**config.mk**
```make
export PLATFORM = ihp-sg13g2
export DESIGN_NAME = w_mem_loader
export DESIGN_NICKNAME = d
export VERILOG_FILES = /design/src/rtl/w_mem_loader_pkg.sv /design/src/rtl/w_mem_byte_packer.sv /design/src/rtl/w_mem_loader.sv
export SDC_FILE = /design/constraint.sdc
export NUM_CORES = 1
export LEC_CHECK = 0
export ABC_CLOCK_PERIOD_IN_PS = 3100
export BUFFER_PORTS_ARGS = -buffer_cell sg13g2_buf_2
export CAP_MARGIN = 5
export CORE_MARGIN = 22
export CORE_UTILIZATION = 60
export CTS_BUF_LIST = sg13g2_buf_16
export DETAILED_ROUTE_END_ITERATION = 10
export GPL_TIMING_DRIVEN = 0
export PLACE_DENSITY = 0.86
export RECOVER_POWER = 100
export SETUP_SLACK_MARGIN = 0.4
export SLEW_MARGIN = 25
export SYNTH_ARGS = -nofsm -noshare
export SYNTH_HDL_FRONTEND = slang
export SYNTH_SLANG_ARGS = --single-unit
```
**constraint.sdc**
```tcl
create_clock -name clk -period 3.1 [get_ports clk]
set_input_delay 0.93 -clock clk [delete_from_list [all_inputs] [get_ports clk]]
set_output_delay 0.93 -clock clk [all_outputs]
set_load 0.01 [all_outputs]
```
**src/rtl/w_mem_loader_pkg.sv**
```systemverilog
// Shared constants and FSM state type for the weight-memory loader.
package w_mem_loader_pkg;

   localparam int N_DIM_ARRAY             = 4;
   localparam int WEIGHT_DATA_WIDTH       = 8;
   localparam int WEIGHT_MEMORY_ADDR_SIZE = 14;
   localparam int CNT_WIDTH               = 15;

   // Port select encoding for cfg_fc.
   localparam logic MODE_CNN = 1'b0;

   typedef enum logic [1:0] {
      ST_IDLE  = 2'd0,
      ST_LOAD  = 2'd1,
      ST_DRAIN = 2'd2,
      ST_DONE  = 2'd3
   } state_t;

endpackage

```
**src/rtl/w_mem_byte_packer.sv**
```systemverilog
// Lane counter, shift-in register and one-word output register with its
// valid/stall handshake. The first byte of a word lands in the top lane.
module w_mem_byte_packer
   import w_mem_loader_pkg::*;
#(
   parameter int LANES  = N_DIM_ARRAY,
   parameter int BYTE_W = WEIGHT_DATA_WIDTH,
   parameter int ADDR_W = WEIGHT_MEMORY_ADDR_SIZE
) (
   input  logic                    clk,
   input  logic                    reset,
   input  logic                    byte_fire_i,
   input  logic [BYTE_W-1:0]       byte_i,
   input  logic [ADDR_W-1:0]       addr_i,
   input  logic                    stall_i,
   output logic                    last_lane_o,
   output logic                    word_load_o,
   output logic                    out_valid_o,
   output logic                    wr_fire_o,
   output logic [LANES*BYTE_W-1:0] out_word_o,
   output logic [ADDR_W-1:0]       out_addr_o
);

   localparam int WORD_W = LANES * BYTE_W;
   localparam int LANE_W = $clog2(LANES);

   logic [LANE_W-1:0]        lane_q;
   logic [WORD_W-BYTE_W-1:0] shift_q;
   logic                     out_valid_q;
   logic [WORD_W-1:0]        out_word_q;
   logic [ADDR_W-1:0]        out_addr_q;

   assign last_lane_o = (lane_q == LANE_W'(LANES - 1));
   assign word_load_o = byte_fire_i && last_lane_o;
   assign wr_fire_o   = out_valid_q && !stall_i;
   assign out_valid_o = out_valid_q;
   assign out_word_o  = out_word_q;
   assign out_addr_o  = out_addr_q;

   // Shift bytes in, hand the completed word to the output register.
   always_ff @(posedge clk) begin
      if (reset) begin
         lane_q      <= '0;
         shift_q     <= '0;
         out_valid_q <= 1'b0;
         out_word_q  <= '0;
         out_addr_q  <= '0;
      end else begin
         if (byte_fire_i) begin
            shift_q <= {shift_q[WORD_W-2*BYTE_W-1:0], byte_i};
            lane_q  <= last_lane_o ? '0 : lane_q + 1'b1;
         end
         // A load in the same cycle as a write keeps the register full.
         if (word_load_o) begin
            out_word_q  <= {shift_q, byte_i};
            out_addr_q  <= addr_i;
            out_valid_q <= 1'b1;
         end else if (wr_fire_o) begin
            out_valid_q <= 1'b0;
         end
      end
   end

endmodule

```
**src/rtl/w_mem_loader.sv**
```systemverilog
// Weight-memory loader: packs a byte stream into row words and writes them
// sequentially on the CNN or FC port of the weight memory.
//
// state    | meaning
// ---------+-------------------------------------------------------------
// IDLE     | waiting for start; config latched when it arrives
// LOAD     | accepting bytes, words written as they complete
// DRAIN    | all bytes in, waiting for the last word to be written
// DONE     | one-cycle done pulse, back to IDLE next cycle
module w_mem_loader
   import w_mem_loader_pkg::*;
#(
   parameter int N_DIM_ARRAY       = w_mem_loader_pkg::N_DIM_ARRAY,
   parameter int WEIGHT_DATA_WIDTH = w_mem_loader_pkg::WEIGHT_DATA_WIDTH,
   parameter int ADDR_W            = WEIGHT_MEMORY_ADDR_SIZE,
   parameter int CNT_W             = CNT_WIDTH
) (
   input  logic                                  clk,
   input  logic                                  reset,
   input  logic                                  start,
   input  logic                                  cfg_fc,
   input  logic [ADDR_W-1:0]                     cfg_base_addr,
   input  logic [CNT_W-1:0]                      cfg_num_words,
   input  logic                                  in_valid,
   output logic                                  in_ready,
   input  logic signed [WEIGHT_DATA_WIDTH-1:0]   in_data,
   input  logic                                  stall,
   output logic                                  wr_enable_cnn,
   output logic [ADDR_W-1:0]                     wr_addr_cnn,
   output logic [N_DIM_ARRAY*WEIGHT_DATA_WIDTH-1:0] wr_data_cnn,
   output logic                                  wr_enable_fc,
   output logic [ADDR_W-1:0]                     wr_addr_fc,
   output logic [N_DIM_ARRAY*WEIGHT_DATA_WIDTH-1:0] wr_data_fc,
   output logic                                  busy,
   output logic                                  done,
   output logic                                  addr_wrap
);

   localparam int WORD_W = N_DIM_ARRAY * WEIGHT_DATA_WIDTH;
   localparam int LANE_W = $clog2(N_DIM_ARRAY);
   localparam int BCNT_W = CNT_W + LANE_W;

   state_t             state_q;
   logic               fc_q;
   logic [ADDR_W-1:0]  addr_q;
   logic [CNT_W-1:0]   words_left_q;
   logic [BCNT_W-1:0]  bytes_left_q;
   logic               busy_q;
   logic               done_q;
   logic               wrap_q;

   logic               last_lane;
   logic               word_load;
   logic               out_valid;
   logic               pk_fire;
   logic               wr_fire;
   logic               byte_fire;
   logic [WORD_W-1:0]  out_word;
   logic [ADDR_W-1:0]  out_addr;

   // Lane 3 may only be taken when the output register can be freed.
   assign in_ready  = (state_q == ST_LOAD) && (bytes_left_q != '0) &&
                      (!last_lane || !out_valid || !stall);
   assign byte_fire = in_valid && in_ready;
   // The pending word is discarded by reset, so it must not strobe then.
   assign wr_fire   = pk_fire && !reset;

   w_mem_byte_packer #(
      .LANES  (N_DIM_ARRAY),
      .BYTE_W (WEIGHT_DATA_WIDTH),
      .ADDR_W (ADDR_W)
   ) u_packer (
      .clk         (clk),
      .reset       (reset),
      .byte_fire_i (byte_fire),
      .byte_i      (in_data),
      .addr_i      (addr_q),
      .stall_i     (stall),
      .last_lane_o (last_lane),
      .word_load_o (word_load),
      .out_valid_o (out_valid),
      .wr_fire_o   (pk_fire),
      .out_word_o  (out_word),
      .out_addr_o  (out_addr)
   );

   assign wr_enable_cnn = wr_fire && (fc_q == MODE_CNN);
   assign wr_enable_fc  = wr_fire && (fc_q != MODE_CNN);
   assign wr_addr_cnn   = out_addr;
   assign wr_data_cnn   = out_word;
   assign wr_addr_fc    = out_addr;
   assign wr_data_fc    = out_word;
   assign busy          = busy_q;
   assign done          = done_q;
   assign addr_wrap     = wrap_q;

   // Transfer sequencing, counters and registered status outputs.
   always_ff @(posedge clk) begin
      if (reset) begin
         state_q      <= ST_IDLE;
         fc_q         <= MODE_CNN;
         addr_q       <= '0;
         words_left_q <= '0;
         bytes_left_q <= '0;
         busy_q       <= 1'b0;
         done_q       <= 1'b0;
         wrap_q       <= 1'b0;
      end else begin
         done_q <= 1'b0;
         if (byte_fire) bytes_left_q <= bytes_left_q - 1'b1;
         if (wr_fire)   words_left_q <= words_left_q - 1'b1;
         if (word_load) begin
            addr_q <= addr_q + 1'b1;
            if (&addr_q) wrap_q <= 1'b1;
         end
         case (state_q)
            ST_IDLE: begin
               if (start) begin
                  fc_q         <= cfg_fc;
                  addr_q       <= cfg_base_addr;
                  words_left_q <= cfg_num_words;
                  bytes_left_q <= BCNT_W'(cfg_num_words) << LANE_W;
                  wrap_q       <= 1'b0;
                  if (cfg_num_words == '0) begin
                     state_q <= ST_DONE;
                     done_q  <= 1'b1;
                  end else begin
                     state_q <= ST_LOAD;
                     busy_q  <= 1'b1;
                  end
               end
            end
            ST_LOAD: begin
               if (byte_fire && bytes_left_q == BCNT_W'(1)) state_q <= ST_DRAIN;
            end
            ST_DRAIN: begin
               if (wr_fire && words_left_q == CNT_W'(1)) begin
                  state_q <= ST_DONE;
                  busy_q  <= 1'b0;
                  done_q  <= 1'b1;
               end
            end
            default: state_q <= ST_IDLE;
         endcase
      end
   end

endmodule

```
==> results.toml, run 1 <==
[routing]
routedWlPerCell_um = 32.1
ant_nets = 0
drt-initial-drc-count = 570
via_per_inst = 6.45
wirelength_mm = 35.0
drc_errors = 0
vias = 7025
drt-pass1-iter-count = 5

[critical_path]
endpoint_kind = "primary output"
slowest_stage = "nor2_1"
critPathMaxFanout = 8
crit_buf_inv = 3
slowest_delay_ps = 230
cp_data_required_time_ps = 2170
cp.arrival_ps = 1860
timing_worst_setup_path_type = "in -> out"
worstSetupStartpointType = "input pin"
crit_path_cell_trace = "buf_1 > buf_1 > nor2_1 > nand2_1 > nor2_1 > buf_2"
path_delay_family = "simple AND/OR/NAND/NOR gates"

[synthesis]
synth_common_cells = "155 x nand2_1, 125 x dfrbpq_1, 111 x a21oi_1"
synthXorXnorAreaFrac_pct = 2.95
synth.distinct_cells = 34
synthSimpleGateAreaFrac_pct = 22.6
syn_inst = 729
synthFlopType = "dfrbpq_1"
netlist_area_um2 = 11800
synth_area_leader_cell = "dfrbpq_1"
synth_warnings = 1
avgSynthCellArea_um2 = 16.2
synth.area.top_cells = "dfrbpq_1 52%, nand2_1 9.5%, a21oi_1 8.5%"
muxShareOfSynthArea_pct = 0
synth-seq-cells = 125
yosysMostFrequentCell = "nand2_1"
synth_compound_area_share_pct = 13.7
synth_comb_area_leader = "simple AND/OR/NAND/NOR gates"
yosysSeqAreaShare_pct = 51.9
synth_top_area_share_pct = 51.9

[finish]
diodes = 0
areaGrowthSynthToFinish_pct = 37.4
multiInputGateArea_um2 = 4570
drive_gt1_share_pct = 10.1
seqCellArea_um2 = 6130
fillers = 698
nets = 1131

[pwr]
ir_drop_mv = 4.61
leakagePower_nw = 309
finalPower_mw = 5.63
power.density_nw_per_um2 = 348

[timing]
hold_viol = 0
skew_ps = 24.3
drv_fanout = 1
setup_violations = 0
rsz0062_at_grt = "no"
max_freq_ghz = 0.358
slew_violations = 0
worst_slew_pin_slew_ps = 557
fin_crit_ps = 2790
setup_slack_ps = 305
maxSlewHeadroom_pct = 77.8
fin_crit_sh_pct = 90.1
fin_tns_setup_ps = 0

[clock_tree]
clockBufferDepth = 3
clock_latency_ps = 290
cts_made_buffers = 49
htree_levels = 5
clkSinkCount = 125
cts_hold_buf = 0
cts_tree = "done"
clockRootBuffer = "buf_16"
cts.clk_slew.worst_paths_ps = 20

[die]
io_pins = 141
initial_utilization_pct = 61.9
taps = 0
dieArea_um2 = 33900
rows = 36
die_h_um = 184
core_um2 = 19100
die_width_um = 184

[place]
hpwl_mm = 21.4
pre_cts_ws_ps = 494
portBuffers = 139
place.gp.congestion = 0.548

[grt]
grt.overflow.total = 0
grt_pass1_vias = 6671
grt_pass1_wl_mm = 51.2
track_usage_pct = 13.5
antenna_found_initial = 0
grt_start_max_net_pins = 17

[worst_hold_path]
min_path_type = "reg -> reg"

[flow_run]
cap_violations = 0

[run_status]
violations = "fanout limit"
status = "finished, violations left"
power by group:
group	switching, mW	total, mW	internal [mW]
logic	0.174	0.269	0.0956
clock network	0.786	3.07	2.29
registers	0.0352	2.29	2.26
total	0.995	5.63	4.64
stage by stage:
step	utilization, %	hold WS (ps)	cell area [µm²]	instances
CTS	86.7	311	16500	1089
detailed placement	74.8	289	14300	1035
global route	85.0	266	16200	1089
global placement	73.2	283	14000	992
floorplan	-	273	12700	853
finish	85.0	310	16200	1089
path summary, 6_finish.rpt:
check / cells after the start / slack, ps / start / end
hold / removal: 2 / 310 / u_packer.shift_q[0] / u_packer.out_word_o[8]
setup reg to reg: 12 / 870 / state_q[1] / u_packer.shift_q[2]
hold reg to reg: 2 / 310 / u_packer.shift_q[0] / u_packer.out_word_o[8]
setup / recovery: 6 / 310 / reset / wr_enable_cnn
kinds of logic after synthesis:
family	count (synthesis)
AOI/OAI and AO/OA	167
buffers and inverters	115
xor gates and xnor gates	24
DFF	125
other	1
and+or+nand+nor	297
placed cells by master (no fill, tap or decap), types with 2 or more instances in the layout:
| master | netlist | routed |
|---|---|---|
| buf_1 | 75 | 229 |
| nand2_1 | 155 | 155 |
| tiehi | 1 | 125 |
| dfrbpq_1 | 125 | 124 |
| a21oi_1 | 111 | 112 |
| buf_16 | 0 | 49 |
| buf_2 | 9 | 44 |
| o21ai_1 | 37 | 37 |
| nor3_1 | 23 | 24 |
| nor2_1 | 21 | 22 |
| and4_1 | 19 | 19 |
| inv_1 | 13 | 16 |
| xnor2_1 | 16 | 16 |
| nor4_1 | 12 | 15 |
| a221oi_1 | 14 | 14 |
| nand3_1 | 10 | 10 |
| nor2b_1 | 9 | 9 |
| nand4_1 | 9 | 9 |
| and2_1 | 8 | 8 |
| xor2_1 | 8 | 8 |
| buf_4 | 8 | 7 |
| or2_1 | 6 | 6 |
| buf_8 | 10 | 5 |
| and3_1 | 5 | 5 |
| or4_1 | 5 | 5 |
| a21o_1 | 4 | 4 |
| or3_1 | 3 | 3 |
| nor4_2 | 5 | 2 |
| nand3b_1 | 2 | 2 |
registers in the layout (all words and copies together) (netlist names), 2 cells and up:
name / flops
addr_q: 14
bytes_left_q: 17
state_q: 2
u_packer.lane_q: 2
u_packer.out_addr_o: 14
u_packer.out_word_o: 32
u_packer.shift_q: 24
words_left_q: 15
timing repair:
item                                    4_1_cts  5_1_grt
setup buffers                                 2        0
endpoints found under the setup margin        1        2
pin swaps                                     3        3
resized for setup                             4        4
cell type report:
| cell class | instances | share of cell area [%] |
|---|---|---|
| sequential | 125 | 37.8 |
| clock buffer | 49 | 13.7 |
| clock inverter | 3 | 0.101 |
| tie | 125 | 5.60 |
| buffer | 102 | 5.32 |
| timing repair buffer | 184 | 8.84 |
| multi-input combinational | 488 | 28.2 |
| inverter | 13 | 0.437 |
layer usage:
| layer | global-route usage, % | up-vias | routed length, µm |
|---|---|---|---|
| Metal5 | 0 | - | 54 |
| Metal4 | 2.32 | 5 | 4160 |
| Metal3 | 18.3 | 515 | 13400 |
| Metal2 | 36.0 | 3339 | 17300 |
| Metal1 | - | 3166 | - |
worst reg2reg max path, delay by kind of cell (launching register included):
kind                   cells  stage delay [ps]
buffers and inverters      7             1260
AND/OR/NAND/NOR            3              360
flip-flops                 1              230
AO/OA/AOI/OAI              2              210
Power figures use the tool's default switching activity.
==> run 2: changes to the inputs <==
--- a/config.mk
+++ b/config.mk
@@ -13,5 +13,5 @@
 export CTS_BUF_LIST = sg13g2_buf_16
 export DETAILED_ROUTE_END_ITERATION = 10
-export GPL_TIMING_DRIVEN = 0
+export GPL_TIMING_DRIVEN = 1
 export PLACE_DENSITY = 0.86
 export RECOVER_POWER = 100
==> constraint.sdc (replaced) <==
create_clock -name clk -period 3.1 [get_ports clk]
set_input_delay 0.93 -clock clk [delete_from_list [all_inputs] [get_ports clk]]
set_output_delay 0.93 -clock clk [all_outputs]
set_load 0.1 [all_outputs]
==> run 2 against run 1 <==
Highest routed layer unchanged. Maximum frequency grew 2.0%. Utilization shrank 3.9 points. Die area is the same. Via count shrank 16%. Design area shrank 4.6%. Final cell count shrank 7.9%. Non-clock buffer count shrank 86. Flip-flop and latch count is the same. Worst setup slack gained 55 ps. Largest cell class unchanged. The run still ends with fanout limit unresolved. Largest power group unchanged. Sequential share of layout area grew 1.8 points. Clock power is essentially flat.
==> results.toml, run 2 (synthesis results as in run 1) <==
[run_status]
status = "finished, violations left"
violations = "fanout limit"

[place]
place.gp.congestion = 0.563
portBuffers = 140
pre_cts_ws_ps = 549
dp_cells = 951
hpwl_mm = 18.2

[timing]
fin_crit_ps = 2740
drv_fanout = 1
maxSlewHeadroom_pct = 76.9
setup_violations = 0
fin_crit_sh_pct = 88.4
max_freq_ghz = 0.365
hold_viol = 0
fin_tns_setup_ps = 0
setup_slack_ps = 360
holdWs_ps = 297
slew_violations = 0
rsz0062_at_grt = "no"
worst_slew_pin_slew_ps = 580
skew_ps = 10.6

[critical_path]
crit_buf_inv = 2
timing_worst_setup_path_type = "in -> out"
critPathMaxFanout = 8
critPathLaunch = "reset"
crit_top_cell = "buf_1"
slowest_delay_ps = 340
cp_data_required_time_ps = 2170
path_delay_family = "buffers and inverters"
cp.arrival_ps = 1810
rr_startpoint = "bytes_left_q[8]"
worstSetupStartpointType = "input pin"
slowest_stage = "buf_1"
endpoint_kind = "primary output"
crit_path_cell_trace = "buf_1 > nor2_1 > and3_1 > buf_1"

[finish]
finalNonFillerCells = 1003
final_util_pct = 81.1
nets = 1045
diodes = 0
areaGrowthSynthToFinish_pct = 31.0
layout_common_cells = "160 x buf_1, 155 x nand2_1, 125 x dfrbpq_1, 125 x tiehi, 112 x a21oi_1"
largest_reg_flops = 32
drive_gt1_share_pct = 9.57
fillers = 725
final_common_cell = "buf_1"

[grt]
grt_pass1_wl_mm = 40.0
grt.overflow.total = 0
grt_start_max_net_pins = 17
track_usage_pct = 10.3
antenna_found_initial = 0
grt_pass1_vias = 5833

[routing]
drt-initial-drc-count = 352
via_per_inst = 5.86
drc_errors = 0
dr_wl_metal3_mm = 10.5
vias = 5880
wirelength_mm = 26.1
routedWlPerCell_um = 26.0
ant_nets = 0
routed.top_layer = "Metal5"
drt-pass1-iter-count = 4
wl_metal2_mm = 14.5
wl_metal4_mm = 1.06

[clock_tree]
cts_tree = "done"
clkSinkCount = 125
clock_latency_ps = 290
clockRootBuffer = "buf_16"
htree_levels = 5
cts_hold_buf = 0
clockBufferDepth = 3
cts.repair.resized = 0
cts_made_buffers = 49
cts.clk_slew.worst_paths_ps = 20
cts_setup_buffers = 0

[worst_hold_path]
min_path_type = "reg -> reg"
hp-start = "u_packer.shift_q[21]"

[die]
io_pins = 141
dieArea_um2 = 33900
die_h_um = 184
taps = 0
rows = 36
die_width_um = 184
core_um2 = 19100
initial_utilization_pct = 61.9

[pwr]
leakagePower_nw = 350
power.density_nw_per_um2 = 359
ir_drop_mv = 4.04

[flow_run]
cap_violations = 0
==> run 2: cell count changes in the layout (fill, tap and decap cells not counted), moves of 4 or more <==
cell,delta
buf_8,-5
buf_4,-7
buf_2,-4
buf_1,-69
==> run 2: per-layer routing <==
layer / track usage (%) / up-vias
Metal1: - / 2987
Metal5: 0 / -
Metal4: 0.427 / 2
Metal3: 14.4 / 176
Metal2: 28.2 / 2715
==> run 2: through the flow <==
stage,area [µm²],power (mW)
after floorplan,12700,2.46
after global placement,13400,2.51
after detailed placement,13400,2.52
after CTS,15700,5.55
after global routing,15500,5.67
final,15500,5.56
==> run 2: path summary, 6_finish.rpt <==
path / to / slack [ps] / cells after the start
max: wr_enable_fc / 360 / 4
min: u_packer.out_word_o[29] / 300 / 2
max reg2reg: u_packer.out_word_o[31] / 1190 / 9
min reg2reg: u_packer.out_word_o[29] / 300 / 2
==> run 2: area by class of cell <==
class                           count  area, µm²  share of cell area (%)
Sequential cell                   125       6120                    39.6
Multi-Input combinational cell    488       4590                    29.7
Clock buffer                       49       2220                    14.4
Timing Repair Buffer              200       1520                    9.86
Tie cell                          125        907                    5.87
Inverter                           13       70.8                   0.458
Clock inverter                      3       16.3                   0.106
==> run 2: power breakdown <==
part	total [mW]	internal, mW	switching, mW
registers	2.29	2.26	0.0373
logic	0.221	0.0762	0.145
clock network	3.04	2.29	0.755
==> run 2: worst min-delay path, stage by stage (launching register included) <==
cell and delay, ps:
dfrbpq_1 170, nand2_1 30, a21oi_1 50
==> run 3: changes to the inputs <==
RECOVER_POWER = not set   (was 100)
==> run 3 against run 2 <==
The run still ends with fanout limit unresolved. Hold slack worse by 0.88 ps. Final cell count stayed put. Worst setup slack improved by 180 ps. Clock skew about the same. Sequential share of layout area is 0.54 points lower. Flip-flop and latch count unchanged. Critical path depth rose by 1. Routed wire length is 0.34% higher. Critical path type unchanged.
==> results.toml, run 3 (synthesis results as in run 1) <==
[run_status]
status = "finished, violations left"
violations = "fanout limit"

[critical_path]
r2r_setup_slack_ps = 1220
r2r_end = "u_packer.out_word_o[31]"
ff2ff_path_depth = 8
endpoint_kind = "primary output"
timing_worst_setup_path_type = "in -> out"
worstSetupStartpointType = "input pin"
crit_path_end = "wr_enable_cnn"
critPathLaunch = "reset"
critPathMaxFanout = 8
cp_data_required_time_ps = 2170
rr_startpoint = "bytes_left_q[8]"
cp.arrival_ps = 1620

[pwr]
ir_drop_mv = 3.99
power.switching_mw = 0.933
clkPwrFrac_pct = 54.7
finalPower_mw = 5.55
p_seq_share_pct = 41.3
power.internal_mw = 4.62
sw_frac_of_total_pct = 16.8
leakagePower_nw = 354
power.density_nw_per_um2 = 354
power_frac_comb_pct = 4.0

[clock_tree]
clkSinkCount = 125
cts.clk_slew.worst_paths_ps = 20
clockRootBuffer = "buf_16"
cts_made_buffers = 49
clock_latency_ps = 290
cts.repair.resized = 0
cts_tree = "done"
htree_levels = 5
cts_hold_buf = 0
clockBufferDepth = 3
cts_setup_buffers = 0

[timing]
fin_crit_ps = 2550
slew_violations = 0
fin_tns_setup_ps = 0
setup_slack_ps = 545
maxSlewHeadroom_pct = 83.7
setup_violations = 0
rsz0062_at_grt = "no"
hold_viol = 0
max_freq_ghz = 0.391
skew_ps = 11.1
worst_slew_pin_slew_ps = 407
drv_fanout = 1
fin_crit_sh_pct = 82.4

[routing]
via_per_inst = 5.83
drc_errors = 0
dr_wl_metal3_mm = 10.5
drt-pass1-iter-count = 5
routedWlPerCell_um = 26.1
ant_nets = 0
wl_metal4_mm = 1.02
vias = 5845
wl_metal2_mm = 14.7
drt-initial-drc-count = 386
wirelength_mm = 26.2
routed.top_layer = "Metal5"

[place]
place.gp.congestion = 0.563
portBuffers = 140
dp_cells = 951
pre_cts_ws_ps = 549
hpwl_mm = 18.2

[die]
rows = 36
core_um2 = 19100
die_width_um = 184
io_pins = 141
die_h_um = 184
dieArea_um2 = 33900
taps = 0
initial_utilization_pct = 61.9

[grt]
grt_pass1_vias = 5833
antenna_found_initial = 0
grt_pass1_wl_mm = 40.0
track_usage_pct = 10.3
grt_start_max_net_pins = 17
grt.overflow.total = 0

[finish]
nets = 1045
largest_reg_flops = 32
drive_gt1_share_pct = 20.0
multiInputGateArea_um2 = 4620
final_common_cell = "nand2_1"
diodes = 0
layout_common_cells = "155 x nand2_1, 141 x buf_2, 125 x dfrbpq_1, 125 x tiehi, 111 x a21oi_1"
areaGrowthSynthToFinish_pct = 32.8
finalNonFillerCells = 1003
seqCellArea_um2 = 6120
fillers = 656

[worst_hold_path]
min_path_type = "reg -> reg"

[flow_run]
cap_violations = 0
## run 3: area by class of cell
class	instances	area share [%]
clock buffer	49	14.2
clock inverter	3	0.104
inverter	13	0.451
multi-input combinational	488	29.5
sequential	125	39.1
tie	125	5.79
timing repair buffer	200	10.9
## run 3: through the flow
stage          hold WS, ps  util, %  area [µm²]
6_report               296     82.2       15700
5_1_grt                305     82.2       15700
4_1_cts                294     82.2       15700
3_5_place_dp           290     70.4       13400
3_3_place_gp           282     70.4       13400
2_1_floorplan          273        -       12700
## run 3: worst min path at each step
stage	startpoint	endpoint	slack (ps)	depth (start not counted)
floorplan	u_packer.shift_q[16]	u_packer.out_word_o[24]	270	2
global placement	u_packer.shift_q[21]	u_packer.out_word_o[29]	280	2
detailed placement	u_packer.shift_q[21]	u_packer.out_word_o[29]	290	2
CTS	u_packer.shift_q[10]	u_packer.shift_q[18]	290	2
global route	u_packer.shift_q[21]	u_packer.out_word_o[29]	310	2
finish	u_packer.shift_q[21]	u_packer.out_word_o[29]	300	2
## run 3: critical path: stages
cell and delay (ps):
buf_2 110, nor2_2 120, nand2_1 170, nor2_2 70, buf_2 220
## run 3: routing by layer
layer	GRT usage (%)	up-vias
Metal5	0	-
Metal4	0.427	4
Metal3	14.4	158
Metal2	28.2	2691
Metal1	-	2992
## run 3: power groups by stage
stage	Combinational, mW	Sequential, mW	Clock (mW)
floorplan	0.165	2.29	0
global placement	0.208	2.30	0
detailed placement	0.212	2.30	0
CTS	0.216	2.29	3.05
global route	0.246	2.30	3.13
finish	0.223	2.29	3.04
